--- config.mk ---
export PLATFORM = asap7
export DESIGN_NAME = ps2_key_decoder
export DESIGN_NICKNAME = d
export VERILOG_FILES = /design/src/rtl/ps2_key_decoder.sv
export SDC_FILE = /design/constraint.sdc
export NUM_CORES = 1
export LEC_CHECK = 0
export BUFFER_PORTS_ARGS = -buffer_cell BUFx4_ASAP7_75t_R
export CELL_PAD_IN_SITES_DETAIL_PLACEMENT = 1
export CELL_PAD_IN_SITES_GLOBAL_PLACEMENT = 1
export CORE_ASPECT_RATIO = 0.5
export CORE_MARGIN = 1
export CORE_UTILIZATION = 46
export CORNER = TC
export CTS_BUF_LIST = BUFx2_ASAP7_75t_R BUFx4_ASAP7_75t_R BUFx8_ASAP7_75t_R
export DETAILED_ROUTE_END_ITERATION = 12
export GPL_TIMING_DRIVEN = 0
export MAX_ROUTING_LAYER = M5
export PLACE_DENSITY_LB_ADDON = 0.1
export SETUP_SLACK_MARGIN = 30.0
export SLEW_MARGIN = 20
export SYNTH_ARGS = -nofsm -noshare
export SYNTH_HDL_FRONTEND = slang
export SYNTH_SLANG_ARGS = --single-unit
--- constraint.sdc ---
# times in ps, capacitances in fF
create_clock -name CLOCK_50 -period 385 [get_ports CLOCK_50]
set_input_delay 115.5 -clock CLOCK_50 [delete_from_list [all_inputs] [get_ports CLOCK_50]]
set_output_delay 115.5 -clock CLOCK_50 [all_outputs]
set_load 5 [all_outputs]
--- src/rtl/ps2_key_decoder.sv ---
// PS/2 scan code set 2 decoder: prefix handling, modifier tracking, US-layout
// ASCII translation and a show-ahead key FIFO for the CPU I/O port.
module ps2_key_decoder #(
    parameter int DEPTH = 16
) (
    input  logic       CLOCK_50,
    input  logic       rst_n,
    input  logic [7:0] scancode,
    input  logic       scancode_ready,
    output logic [7:0] key_data,
    output logic       key_valid,
    input  logic       key_read,
    output logic       shift_held,
    output logic       ctrl_held,
    output logic       caps_lock,
    output logic       overflow
);

    localparam int AW = $clog2(DEPTH);

    typedef enum logic [2:0] {
        ST_IDLE,
        ST_EXT,
        ST_BRK,
        ST_EXTBRK,
        ST_SKIP
    } state_t;

    state_t     state, state_next;
    logic [2:0] skip_cnt, skip_next;
    logic       make_ev, break_ev, ev_ext;

    logic       lshift, rshift, lctrl, rctrl, caps_down;
    logic [5:0] letter;
    logic       trans_valid;
    logic [7:0] trans_byte;
    logic       push_valid;
    logic [7:0] push_byte;

    logic [7:0]  mem [DEPTH];
    logic [AW:0] wr_ptr, rd_ptr;
    logic        empty, full, pop, wr_en, drop;

    // Returns {hit, letter index 0..25} for the a-z make codes.
    function automatic logic [5:0] letter_lookup(input logic [7:0] code);
        case (code)
            8'h1C: return {1'b1, 5'd0};
            8'h32: return {1'b1, 5'd1};
            8'h21: return {1'b1, 5'd2};
            8'h23: return {1'b1, 5'd3};
            8'h24: return {1'b1, 5'd4};
            8'h2B: return {1'b1, 5'd5};
            8'h34: return {1'b1, 5'd6};
            8'h33: return {1'b1, 5'd7};
            8'h43: return {1'b1, 5'd8};
            8'h3B: return {1'b1, 5'd9};
            8'h42: return {1'b1, 5'd10};
            8'h4B: return {1'b1, 5'd11};
            8'h3A: return {1'b1, 5'd12};
            8'h31: return {1'b1, 5'd13};
            8'h44: return {1'b1, 5'd14};
            8'h4D: return {1'b1, 5'd15};
            8'h15: return {1'b1, 5'd16};
            8'h2D: return {1'b1, 5'd17};
            8'h1B: return {1'b1, 5'd18};
            8'h2C: return {1'b1, 5'd19};
            8'h3C: return {1'b1, 5'd20};
            8'h2A: return {1'b1, 5'd21};
            8'h1D: return {1'b1, 5'd22};
            8'h22: return {1'b1, 5'd23};
            8'h35: return {1'b1, 5'd24};
            8'h1A: return {1'b1, 5'd25};
            default: return 6'd0;
        endcase
    endfunction

    function automatic logic is_noise(input logic [7:0] code);
        return (code == 8'hAA) || (code == 8'hFA) || (code == 8'hFE) ||
               (code == 8'hEE) || (code == 8'h00) || (code == 8'hFF);
    endfunction

    // NOTE: sequential state uses non-blocking assignments so every flop samples pre-edge values.
    always_ff @(posedge CLOCK_50) begin
        if (!rst_n) begin
            state    <= ST_IDLE;
            skip_cnt <= '0;
        end else begin
            state    <= state_next;
            skip_cnt <= skip_next;
        end
    end

    // NOTE: every combinational output gets a default first so no latch is inferred.
    always_comb begin
        state_next = state;
        skip_next  = skip_cnt;
        if (scancode_ready) begin
            case (state)
                ST_IDLE: begin
                    if (scancode == 8'hE0) begin
                        state_next = ST_EXT;
                    end else if (scancode == 8'hF0) begin
                        state_next = ST_BRK;
                    end else if (scancode == 8'hE1) begin
                        state_next = ST_SKIP;
                        skip_next  = 3'd7;
                    end
                end
                ST_EXT:            state_next = (scancode == 8'hF0) ? ST_EXTBRK : ST_IDLE;
                ST_BRK, ST_EXTBRK: state_next = ST_IDLE;
                ST_SKIP: begin
                    skip_next = skip_cnt - 3'd1;
                    if (skip_cnt == 3'd1) state_next = ST_IDLE;
                end
                default:           state_next = ST_IDLE;
            endcase
        end
    end

    always_comb begin
        make_ev  = 1'b0;
        break_ev = 1'b0;
        ev_ext   = 1'b0;
        if (scancode_ready) begin
            case (state)
                ST_IDLE: make_ev = !((scancode == 8'hE0) || (scancode == 8'hF0) ||
                                     (scancode == 8'hE1) || is_noise(scancode));
                ST_EXT: begin
                    make_ev = (scancode != 8'hF0);
                    ev_ext  = 1'b1;
                end
                ST_BRK: break_ev = 1'b1;
                ST_EXTBRK: begin
                    break_ev = 1'b1;
                    ev_ext   = 1'b1;
                end
                default: ;
            endcase
        end
    end

    // Caps toggles only on the first make; typematic repeats see caps_down=1.
    always_ff @(posedge CLOCK_50) begin
        if (!rst_n) begin
            lshift    <= 1'b0;
            rshift    <= 1'b0;
            lctrl     <= 1'b0;
            rctrl     <= 1'b0;
            caps_down <= 1'b0;
            caps_lock <= 1'b0;
        end else if (make_ev || break_ev) begin
            if (!ev_ext && scancode == 8'h12) lshift <= make_ev;
            if (!ev_ext && scancode == 8'h59) rshift <= make_ev;
            if (scancode == 8'h14) begin
                if (ev_ext) rctrl <= make_ev;
                else        lctrl <= make_ev;
            end
            if (!ev_ext && scancode == 8'h58) begin
                if (make_ev && !caps_down) caps_lock <= !caps_lock;
                caps_down <= make_ev;
            end
        end
    end

    assign shift_held = lshift | rshift;
    assign ctrl_held  = lctrl | rctrl;

    always_comb begin
        letter      = letter_lookup(scancode);
        trans_valid = 1'b0;
        trans_byte  = 8'h00;
        if (make_ev) begin
            trans_valid = 1'b1;
            if (!ev_ext && letter[5]) begin
                if (ctrl_held)                   trans_byte = {3'b000, letter[4:0]} + 8'd1;
                else if (shift_held ^ caps_lock) trans_byte = 8'h41 + {3'b000, letter[4:0]};
                else                             trans_byte = 8'h61 + {3'b000, letter[4:0]};
            end else begin
                case ({ev_ext, scancode})
                    9'h016: trans_byte = shift_held ? "!" : "1";
                    9'h01E: trans_byte = shift_held ? "@" : "2";
                    9'h026: trans_byte = shift_held ? "#" : "3";
                    9'h025: trans_byte = shift_held ? "$" : "4";
                    9'h02E: trans_byte = shift_held ? "%" : "5";
                    9'h036: trans_byte = shift_held ? "^" : "6";
                    9'h03D: trans_byte = shift_held ? "&" : "7";
                    9'h03E: trans_byte = shift_held ? "*" : "8";
                    9'h046: trans_byte = shift_held ? "(" : "9";
                    9'h045: trans_byte = shift_held ? ")" : "0";
                    9'h029: trans_byte = 8'h20;
                    9'h05A, 9'h15A: trans_byte = 8'h0D;
                    9'h066: trans_byte = 8'h08;
                    9'h00D: trans_byte = 8'h09;
                    9'h076: trans_byte = 8'h1B;
                    9'h175: trans_byte = 8'h80;
                    9'h172: trans_byte = 8'h81;
                    9'h16B: trans_byte = 8'h82;
                    9'h174: trans_byte = 8'h83;
                    default: trans_valid = 1'b0;
                endcase
            end
        end
    end

    always_ff @(posedge CLOCK_50) begin
        if (!rst_n) begin
            push_valid <= 1'b0;
            push_byte  <= 8'h00;
        end else begin
            push_valid <= trans_valid;
            push_byte  <= trans_byte;
        end
    end

    assign empty = (wr_ptr == rd_ptr);
    assign full  = (wr_ptr[AW] != rd_ptr[AW]) && (wr_ptr[AW-1:0] == rd_ptr[AW-1:0]);
    assign pop   = key_read && !empty;
    assign wr_en = push_valid && (!full || pop);
    assign drop  = push_valid && full && !pop;

    // NOTE: storage has no reset; the pointers alone define which entries are live.
    always_ff @(posedge CLOCK_50) begin
        if (wr_en) mem[wr_ptr[AW-1:0]] <= push_byte;
    end

    always_ff @(posedge CLOCK_50) begin
        if (!rst_n) begin
            wr_ptr   <= '0;
            rd_ptr   <= '0;
            overflow <= 1'b0;
        end else begin
            if (wr_en) wr_ptr <= wr_ptr + 1'b1;
            if (pop)   rd_ptr <= rd_ptr + 1'b1;
            if (drop)     overflow <= 1'b1;
            else if (pop) overflow <= 1'b0;
        end
    end

    assign key_valid = !empty;
    assign key_data  = empty ? 8'h00 : mem[rd_ptr[AW-1:0]];

endmodule

==> impl_metrics.env, run 1 <==
export IMPL_place_area_sq_um=136
export IMPL_dp_hpwl_microns=2420
export IMPL_synth_area_leaders="DFFHQNx1 (37%), AND3x1 (9.8%), AOI21x1 (8.9%)"
export IMPL_portBuffers=21
export IMPL_drtIter0Drc=232
export IMPL_dp_cells=1164
export IMPL_clk_path_buf_depth=2
export IMPL_ir_drop_uv=3640
export IMPL_num_nets_final=1146
export IMPL_drtPass1Iterations=4
export IMPL_path_cells="BUFx6f -> BUFx12f -> BUFx12f -> OA211x2 -> OR3x1 -> AND3x1 -> OA21x2 -> BUFx6f"
export IMPL_arrival_ps=346
export IMPL_ys_warnings_count=1
export IMPL_rr_startpoint="wr_ptr[3]"
export IMPL_pwr_share_seq_pct=50.6
export IMPL_cts_made_buffers=17
export IMPL_wirelength_microns=3320
export IMPL_netlist_area_sq_um=131
export IMPL_htree_levels=4
export IMPL_cts_sinks=164
export IMPL_tritoncts="done"
export IMPL_synth_nets=1069
export IMPL_power_leakage_nw=167
export IMPL_crit_cells=8
export IMPL_cts_hold_buf=0
export IMPL_violations="negative setup slack"
export IMPL_cp_required_ps=270
export IMPL_via_per_inst=8.08
export IMPL_num_fill_cells=1904
export IMPL_setup_slack_ps=-76.2
export IMPL_min_period_ps=461
export IMPL_path_clk_slew_ps=17
export IMPL_num_rows=43
export IMPL_switching_power_mw=0.268
export IMPL_drc=0
export IMPL_die_w_microns=25.8
export IMPL_cpPeakStageDelay_ps=62
export IMPL_regToRegEndpoint="mem[0][4]"
export IMPL_synth_common_cells="DFFHQNx1 (164), AND3x1 (146), INVx1 (101)"
export IMPL_worst_r2r_setup_slack_ps=34
export IMPL_async_flop_share_pct=0
export IMPL_grt_pass1_wl_microns=4960
export IMPL_fin_area_sq_um=147
export IMPL_grt_overflow=0
export IMPL_drtAntennaViolNets=0
export IMPL_die_area_sq_um=360
export IMPL_finalSetupViolations=8
export IMPL_ioPinCount=25
export IMPL_criticalPathCategory="reg2out"
export IMPL_core_area_sq_um=276
export IMPL_finalSetupTns_ps=-588
export IMPL_p_clk_share_pct=33.9
export IMPL_tightest_slew_ps=72.8
export IMPL_rsz0062_at_grt="yes"
export IMPL_cap_violations=0
export IMPL_synth_top_area_share_pct=36.6
export IMPL_place_gp_congestion=0.651
export IMPL_syn_instance_count=1057
export IMPL_synth_top_area_cell="DFFHQNx1"
export IMPL_grt_max_degree=17
export IMPL_vias=9935
export IMPL_r2r_worst_path_cells=11
export IMPL_areaGrowthSynthToFinish_pct=12.6
export IMPL_slowest_stage="DFFHQNx1"
export IMPL_hold_ws_ps=52.9
export IMPL_critical_path_buf_inv_count=4
export IMPL_worst_setup_path_end_kind="output port"
export IMPL_stdcell_count=1229
export IMPL_finalPower_mw=1.09
export IMPL_switching_share_pct=24.7
export IMPL_yosysSeqAreaShare_pct=36.6
export IMPL_dieHeight_microns=13.9
export IMPL_comb_power_share_pct=15.5
export IMPL_antennaDiodeCount=0
export IMPL_fin_crit_sh_pct=120
export IMPL_crit_fanout=10
export IMPL_power_density_nw_per_um2=7380
export IMPL_insertion_delay_ps=66
export IMPL_initial_core_util_pct=47.4
export IMPL_hold_class="reg2reg"
export IMPL_hold_violations=0
export IMPL_synth_seq_cells=164
export IMPL_grtUsageTotal_pct=14.4
export IMPL_first_global_vias=9067
export IMPL_status="complete, but fails checks"
export IMPL_ys_types=35
export IMPL_synth_avg_cell_area_sq_um=0.124
export IMPL_synth_most_common_cell="DFFHQNx1"
export IMPL_drive_gt1_share_pct=34.6
export IMPL_max_freq_mhz=2170
export IMPL_cp_start_kind="flop"
export IMPL_crit_family="buffers and inverters"
export IMPL_cts_root_buf="BUFx8"
export IMPL_slew_viol_final=0
export IMPL_relSlewSlack_pct=77.2
export IMPL_crit_end="key_data[0]"
export IMPL_clock_skew_final_ps=5.79
export IMPL_p_int_mw=0.817
export IMPL_wire_per_inst_microns=2.70
export IMPL_synth_main_ff_cell="DFFHQNx1"
-- final cells by class --
type                       count  area, sq um  share of cell area (%)
sequential                   164         47.8                    32.5
multi-input combinational    716         73.1                    49.7
clock buffer                  23         3.82                    2.60
clock inverter                 5        0.335                   0.228
inverter                     101         4.51                    3.06
tap                           86         2.51                    1.70
timing repair buffer          57         6.52                    4.43
buffer                        77         8.49                    5.77
-- logic make-up (layout without fill, tap and decap cells) --
| group | Yosys count | count (layout) | share of synthesized area, % |
|---|---|---|---|
| simple gates | 394 | 395 | 27.6 |
| compound gates | 303 | 303 | 25.7 |
| buf+inv | 178 | 263 | 7.92 |
| flops | 164 | 164 | 36.6 |
| xor+xnor | 17 | 17 | 2.09 |
| fa+ha+maj | 1 | 1 | 0.100 |
-- power groups by stage --
| stage | Combinational [mW] | Clock (mW) | Sequential [mW] |
|---|---|---|---|
| floorplan | 0.128 | 0 | 0.565 |
| global placement | 0.151 | 0 | 0.566 |
| finish | 0.168 | 0.369 | 0.549 |
| global route | 0.175 | 0.387 | 0.549 |
| CTS | 0.165 | 0.371 | 0.550 |
| detailed placement | 0.152 | 0 | 0.566 |
-- stage by stage --
stage	setup WS, ps	util, %
after floorplan	2.44	-
after global placement	-41.4	49.3
after detailed placement	-42.9	49.3
after CTS	-73.3	51.9
after global routing	-85.1	53.3
final	-76.2	53.3
-- worst min path at each step --
stage	depth (start not counted)	slack (ps)	end	from
after floorplan	1	52	mem[6][1]	mem[6][1]
after global placement	1	52	mem[3][0]	mem[3][0]
after detailed placement	1	53	mem[3][0]	mem[3][0]
after CTS	1	53	mem[3][0]	mem[3][0]
after global routing	1	54	mem[11][0]	mem[11][0]
final	1	53	mem[3][2]	mem[3][2]
-- sequential cells by signal, summed over array words and instances, names as in the netlist, 3 cells and up, named ones only --
| signal | flops |
|---|---|
| state | 3 |
| wr_ptr | 5 |
| mem | 128 |
| skip_cnt | 3 |
| push_byte | 8 |
| rd_ptr | 5 |
-- routing by layer --
layer  routed length [microns]  global-route usage, %  up-vias
M4                         279                   2.73       40
M2                        1450                   28.0     5629
M7                           0                      -        -
M6                           0                      -        0
M3                        1550                   21.5      435
M1                           -                      -     3831
M5                          40                   1.75        0
-- layout by cell type, fill, tap and decap left out, types with 42 or more instances in the layout --
cell      count
AOI21x1     100
OA211x2      80
AND2x2       42
NAND2x1      92
AO21x1       43
INVx1        97
OA21x2       57
DFFHQNx1    164
AND3x1      146
BUFx2        49
-- repair_timing --
| item | CTS | global route |
|---|---|---|
| setup buffers | 5 | 28 |
| pin swaps | 12 | 15 |
| resized for setup | 65 | 21 |
| endpoints found under the setup margin | 12 | 83 |
| gates cloned | 3 | 1 |
Note: power is estimated with default switching activity, not from simulation.
==> run 2, diff against run 1 <==
==> constraint.sdc (replaced) <==
# times in ps, capacitances in fF
create_clock -name CLOCK_50 -period 390 [get_ports CLOCK_50]
set_input_delay 117 -clock CLOCK_50 [delete_from_list [all_inputs] [get_ports CLOCK_50]]
set_output_delay 117 -clock CLOCK_50 [all_outputs]
set_load 5 [all_outputs]
==> run 2 against run 1 <==
Effect of this change:
- the flow still finishes with violations (negative setup slack)
- critical endpoint is now key_data[4]
- critical path depth is 1 higher
- die area is the same
- clock-buffer cell count down 1
- design area is 1.6% lower
- first-iteration DRC count decreased by 2.2%
- largest cell class unchanged
- critical path type unchanged
- utilization is 0.86 points lower
==> impl_metrics.env, run 2 (synthesis results as in run 1) <==
export IMPL_status="complete, but fails checks"
export IMPL_violations="negative setup slack"
export IMPL_cts_made_buffers=17
export IMPL_wl_m3_microns=1560
export IMPL_num_fill_cells=1879
export IMPL_drive_gt1_share_pct=33.4
export IMPL_worst_setup_path_end_kind="output port"
export IMPL_place_gp_congestion=0.638
export IMPL_finalSetupViolations=8
export IMPL_die_area_sq_um=360
export IMPL_first_global_vias=9282
export IMPL_core_area_sq_um=276
export IMPL_fin_crit_sh_pct=118
export IMPL_grt_pass1_wl_microns=5040
export IMPL_clock_skew_final_ps=4.56
export IMPL_die_w_microns=25.8
export IMPL_dieHeight_microns=13.9
export IMPL_finalPower_mw=1.08
export IMPL_ioPinCount=25
export IMPL_path_clk_slew_ps=18
export IMPL_power_leakage_nw=161
export IMPL_most_common_layout_cells="DFFHQNx1 (164), AND3x1 (146), AOI21x1 (100)"
export IMPL_cp_required_ps=273
export IMPL_htree_levels=4
export IMPL_vias=9901
export IMPL_crit_fanout=10
export IMPL_relSlewSlack_pct=73.8
export IMPL_grt_max_degree=17
export IMPL_drtAntennaViolNets=0
export IMPL_pre_cts_ws_ps=-40.9
export IMPL_largest_reg_flops=128
export IMPL_max_freq_mhz=2170
export IMPL_wirelength_microns=3290
export IMPL_ir_drop_uv=4270
export IMPL_wire_per_inst_microns=2.72
export IMPL_slew_viol_final=0
export IMPL_num_nets_final=1123
export IMPL_drtIter0Drc=227
export IMPL_cts_root_buf="BUFx8"
export IMPL_rsz0062_at_grt="yes"
export IMPL_drc=0
export IMPL_tritoncts="done"
export IMPL_dp_hpwl_microns=2410
export IMPL_cap_violations=0
export IMPL_cp_start_kind="flop"
export IMPL_drtPass1Iterations=6
export IMPL_portBuffers=21
export IMPL_insertion_delay_ps=65
export IMPL_layout_commonest_cell="DFFHQNx1"
export IMPL_wl_m2_microns=1420
export IMPL_grt_overflow=0
export IMPL_wl_m4_microns=274
export IMPL_clk_path_buf_depth=2
export IMPL_antennaDiodeCount=0
export IMPL_initial_core_util_pct=47.4
export IMPL_min_period_ps=461
export IMPL_tightest_slew_ps=83.8
export IMPL_setup_slack_ps=-70.9
export IMPL_grtUsageTotal_pct=14.6
export IMPL_criticalPathCategory="reg2out"
export IMPL_areaGrowthSynthToFinish_pct=10.7
export IMPL_arrival_ps=344
export IMPL_num_rows=43
export IMPL_via_per_inst=8.18
export IMPL_hold_violations=0
export IMPL_cts_sinks=164
export IMPL_hold_class="reg2reg"
export IMPL_power_density_nw_per_um2=7430
run 2: cell count changes in the layout (fill, tap and decap cells not counted), sizes merged:
| cell | delta |
|---|---|
| INV | +5 |
| BUF | -23 |
| NAND2 | -1 |
run 2: worst max-delay path, cell delays in order (launching register included):
cell,delay [ps]
DFFHQNx1,60
BUFx3,26
BUFx12f,21
BUFx12f,21
NAND2x1,9
OA211x2,38
OR3x1,33
AND3x1,20
OA21x2,25
BUFx6f,20
run 2: layout make-up:
| cell class | count | area (sq um) | area share (%) |
|---|---|---|---|
| plain buffers | 77 | 8.34 | 5.76 |
| clock buffers | 22 | 3.54 | 2.45 |
| clock inverters | 10 | 0.685 | 0.474 |
| inverters | 101 | 4.51 | 3.11 |
| multi-input cells | 715 | 72.9 | 50.3 |
| flip-flops and latches | 164 | 47.8 | 33.0 |
| well taps | 86 | 2.51 | 1.73 |
| repair buffers | 35 | 4.46 | 3.08 |
run 2: layer usage:
layer  global-route usage [%]  vias to the layer above  part of all wire, %
M3                       22.1                      489                   47
M1                          -                     3788                    -
M2                       27.8                     5589                   43
M6                          -                        0                    0
M5                       1.93                        0                  1.2
M4                       2.70                       35                  8.3
M7                          -                        -                    0
run 2: final timing paths:
check | slack [ps] | end | start | cells past startpoint
worst max register to register | 48 | mem[6][7] | wr_ptr[2] | 9
worst max-delay path | -71 | key_data[4] | flop | 9
worst min register to register | 53 | mem[15][4] | mem[15][4] | 1
worst min-delay path | 53 | mem[15][4] | mem[15][4] | 1
run 2: where the power goes:
group / internal (mW) / switching [mW]
Sequential: 0.527 / 0.0147
Combinational: 0.0908 / 0.0771
Clock: 0.180 / 0.185
Total: 0.798 / 0.277
run 2: stage by stage:
stage / TNS [ps] / instances / utilization, % / cell area [sq um] / hold WS, ps
6_report: -548 / 1210 / 52.5 / 145 / 52.7
5_1_grt: -646 / 1210 / 52.5 / 145 / 54.1
4_1_cts: -539 / 1203 / 52.1 / 144 / 53.2
3_5_place_dp: -582 / 1164 / 49.2 / 136 / 53.1
3_3_place_gp: -569 / 1164 / 49.2 / 136 / 52.6
2_1_floorplan: 0 / 1057 / - / 131 / 51.5
run 2: timing repair:
action	4_1_cts	5_1_grt
endpoints found under the setup margin	9	33
setup buffers	3	7
gates cloned	4	0
hold buffers	0	0
pin swaps	10	8
resized for setup	81	6
==> run 3, diff against run 2 <==
--- a/config.mk
+++ b/config.mk
@@ -9,7 +9,6 @@
 export CELL_PAD_IN_SITES_DETAIL_PLACEMENT = 1
 export CELL_PAD_IN_SITES_GLOBAL_PLACEMENT = 1
 export CORE_ASPECT_RATIO = 0.5
-export CORE_MARGIN = 1
 export CORE_UTILIZATION = 46
 export CORNER = TC
 export CTS_BUF_LIST = BUFx2_ASAP7_75t_R BUFx4_ASAP7_75t_R BUFx8_ASAP7_75t_R
@@ -17,6 +16,7 @@
 export GPL_TIMING_DRIVEN = 0
 export MAX_ROUTING_LAYER = M5
 export PLACE_DENSITY_LB_ADDON = 0.1
+export RECOVER_POWER = 50
 export SETUP_SLACK_MARGIN = 30.0
 export SLEW_MARGIN = 20
 export SYNTH_ARGS = -nofsm -noshare
==> run 3 against run 2 <==
Effect of this change:
- the flow still finishes with violations (negative setup slack)
- fmax is essentially flat
- clock power is essentially flat
- first-iteration DRC count shrank 4.8%
- largest cell class unchanged
- highest routed layer unchanged
==> impl_metrics.env, run 3 (synthesis results as in run 1) <==
export IMPL_die_area_sq_um=360
export IMPL_grt_overflow=0
export IMPL_largest_reg_flops=128
export IMPL_drtPass1Iterations=4
export IMPL_cpPeakStageDelay_ps=60
export IMPL_drtAntennaViolNets=0
export IMPL_num_nets_final=1123
export IMPL_ir_drop_uv=4270
export IMPL_ioPinCount=25
export IMPL_num_rows=43
export IMPL_via_per_inst=8.20
export IMPL_finalSetupViolations=11
export IMPL_pre_cts_ws_ps=-40.9
export IMPL_tightest_slew_ps=107
export IMPL_fin_util_pct=52.2
export IMPL_finalSetupTns_ps=-562
export IMPL_most_common_layout_cells="DFFHQNx1 (164), AND3x1 (147), AOI21x1 (100)"
export IMPL_worst_r2r_setup_slack_ps=-2
export IMPL_wirelength_microns=3290
export IMPL_grtUsageTotal_pct=14.6
export IMPL_grt_max_degree=17
export IMPL_worst_setup_path_end_kind="output port"
export IMPL_cp_start_kind="flop"
export IMPL_path_cells="BUFx3 -> BUFx12f -> BUFx12f -> NAND2x1 -> OA211x2 -> OR3x1 -> AND3x1 -> OA21x2 -> BUFx6f"
export IMPL_core_area_sq_um=276
export IMPL_first_global_vias=9282
export IMPL_initial_core_util_pct=47.4
export IMPL_insertion_delay_ps=66
export IMPL_power_density_nw_per_um2=7460
export IMPL_fin_area_sq_um=144
export IMPL_dp_cells=1164
export IMPL_cts_hold_buf=0
export IMPL_relSlewSlack_pct=66.6
export IMPL_slew_viol_final=0
export IMPL_die_w_microns=25.8
export IMPL_areaGrowthSynthToFinish_pct=10.1
export IMPL_wire_per_inst_microns=2.72
export IMPL_cts_made_buffers=17
export IMPL_place_gp_congestion=0.638
export IMPL_regArea_sq_um=47.8
export IMPL_vias=9918
export IMPL_finalPower_mw=1.07
export IMPL_violations="negative setup slack"
export IMPL_hold_ws_ps=52.7
export IMPL_fin_crit_sh_pct=118
export IMPL_arrival_ps=344
export IMPL_antennaDiodeCount=0
export IMPL_tritoncts="done"
export IMPL_criticalPathCategory="reg2out"
export IMPL_grt_pass1_wl_microns=5040
export IMPL_hold_violations=0
export IMPL_cpMostUsedCell="BUFx12f"
export IMPL_crit_family="buffers and inverters"
export IMPL_slowest_stage="DFFHQNx1"
export IMPL_cp_required_ps=273
export IMPL_multi_input_area_sq_um=72.3
export IMPL_place_area_sq_um=136
export IMPL_num_fill_cells=1886
export IMPL_drive_gt1_share_pct=32.5
export IMPL_drc=0
export IMPL_hold_class="reg2reg"
export IMPL_crit_fanout=5
export IMPL_path_clk_slew_ps=18
export IMPL_cts_sinks=164
export IMPL_cts_root_buf="BUFx8"
export IMPL_min_period_ps=461
export IMPL_portBuffers=21
export IMPL_status="complete, but fails checks"
export IMPL_dp_hpwl_microns=2410
export IMPL_clk_path_buf_depth=2
export IMPL_critical_path_buf_inv_count=4
export IMPL_dieHeight_microns=13.9
export IMPL_rsz0062_at_grt="yes"
export IMPL_clock_skew_final_ps=4.80
export IMPL_setup_slack_ps=-70.8
export IMPL_layout_commonest_cell="DFFHQNx1"
export IMPL_drtIter0Drc=216
export IMPL_max_freq_mhz=2170
export IMPL_power_leakage_nw=159
export IMPL_htree_levels=4
export IMPL_stdcell_count=1210
export IMPL_cap_violations=0
run 3: path summary, 6_finish.rpt:
path                   start          end  cells past startpoint
setup / recovery        flop  key_data[0]                      9
hold / removal    mem[15][4]   mem[15][4]                      1
setup reg to reg   wr_ptr[2]    mem[2][7]                      9
hold reg to reg   mem[15][4]   mem[15][4]                      1
run 3: worst reg2reg max path, stage delays in order, from the launching register on:
cell and delay [ps]:
DFFHQNx1 49, BUFx2 31, XNOR2x2 33, AND4x1 44, AO21x1 36, NOR2x1 22
AND2x2 24, BUFx2 36, NAND2x1 66, OA21x2 40
run 3: per-layer routing:
metal	track usage (%)	vias to the layer above	wire, microns
M1	-	3788	-
M2	27.8	5614	1410
M6	-	0	0
M7	-	-	0
M3	22.1	478	1560
M5	1.93	0	41
M4	2.70	38	277
run 3: final cells by class:
class,count,share of cell area [%]
flip-flops and latches,164,33.2
plain buffers,77,5.65
repair buffers,35,3.04
clock buffers,22,2.46
multi-input cells,715,50.3
clock inverters,10,0.476
well taps,86,1.74
inverters,101,3.13
run 3: timing repair:
action | in CTS | in global routing
gates resized for setup | 81 | 6
gates cloned | 4 | 0
pin swaps | 10 | 8
setup endpoints to repair | 9 | 33
setup buffers | 3 | 7
run 3: power by group:
| part | internal, mW | total, mW | switching (mW) |
|---|---|---|---|
| Combinational | 0.0903 | 0.167 | 0.0767 |
| Sequential | 0.527 | 0.541 | 0.0147 |
| Clock | 0.180 | 0.365 | 0.184 |
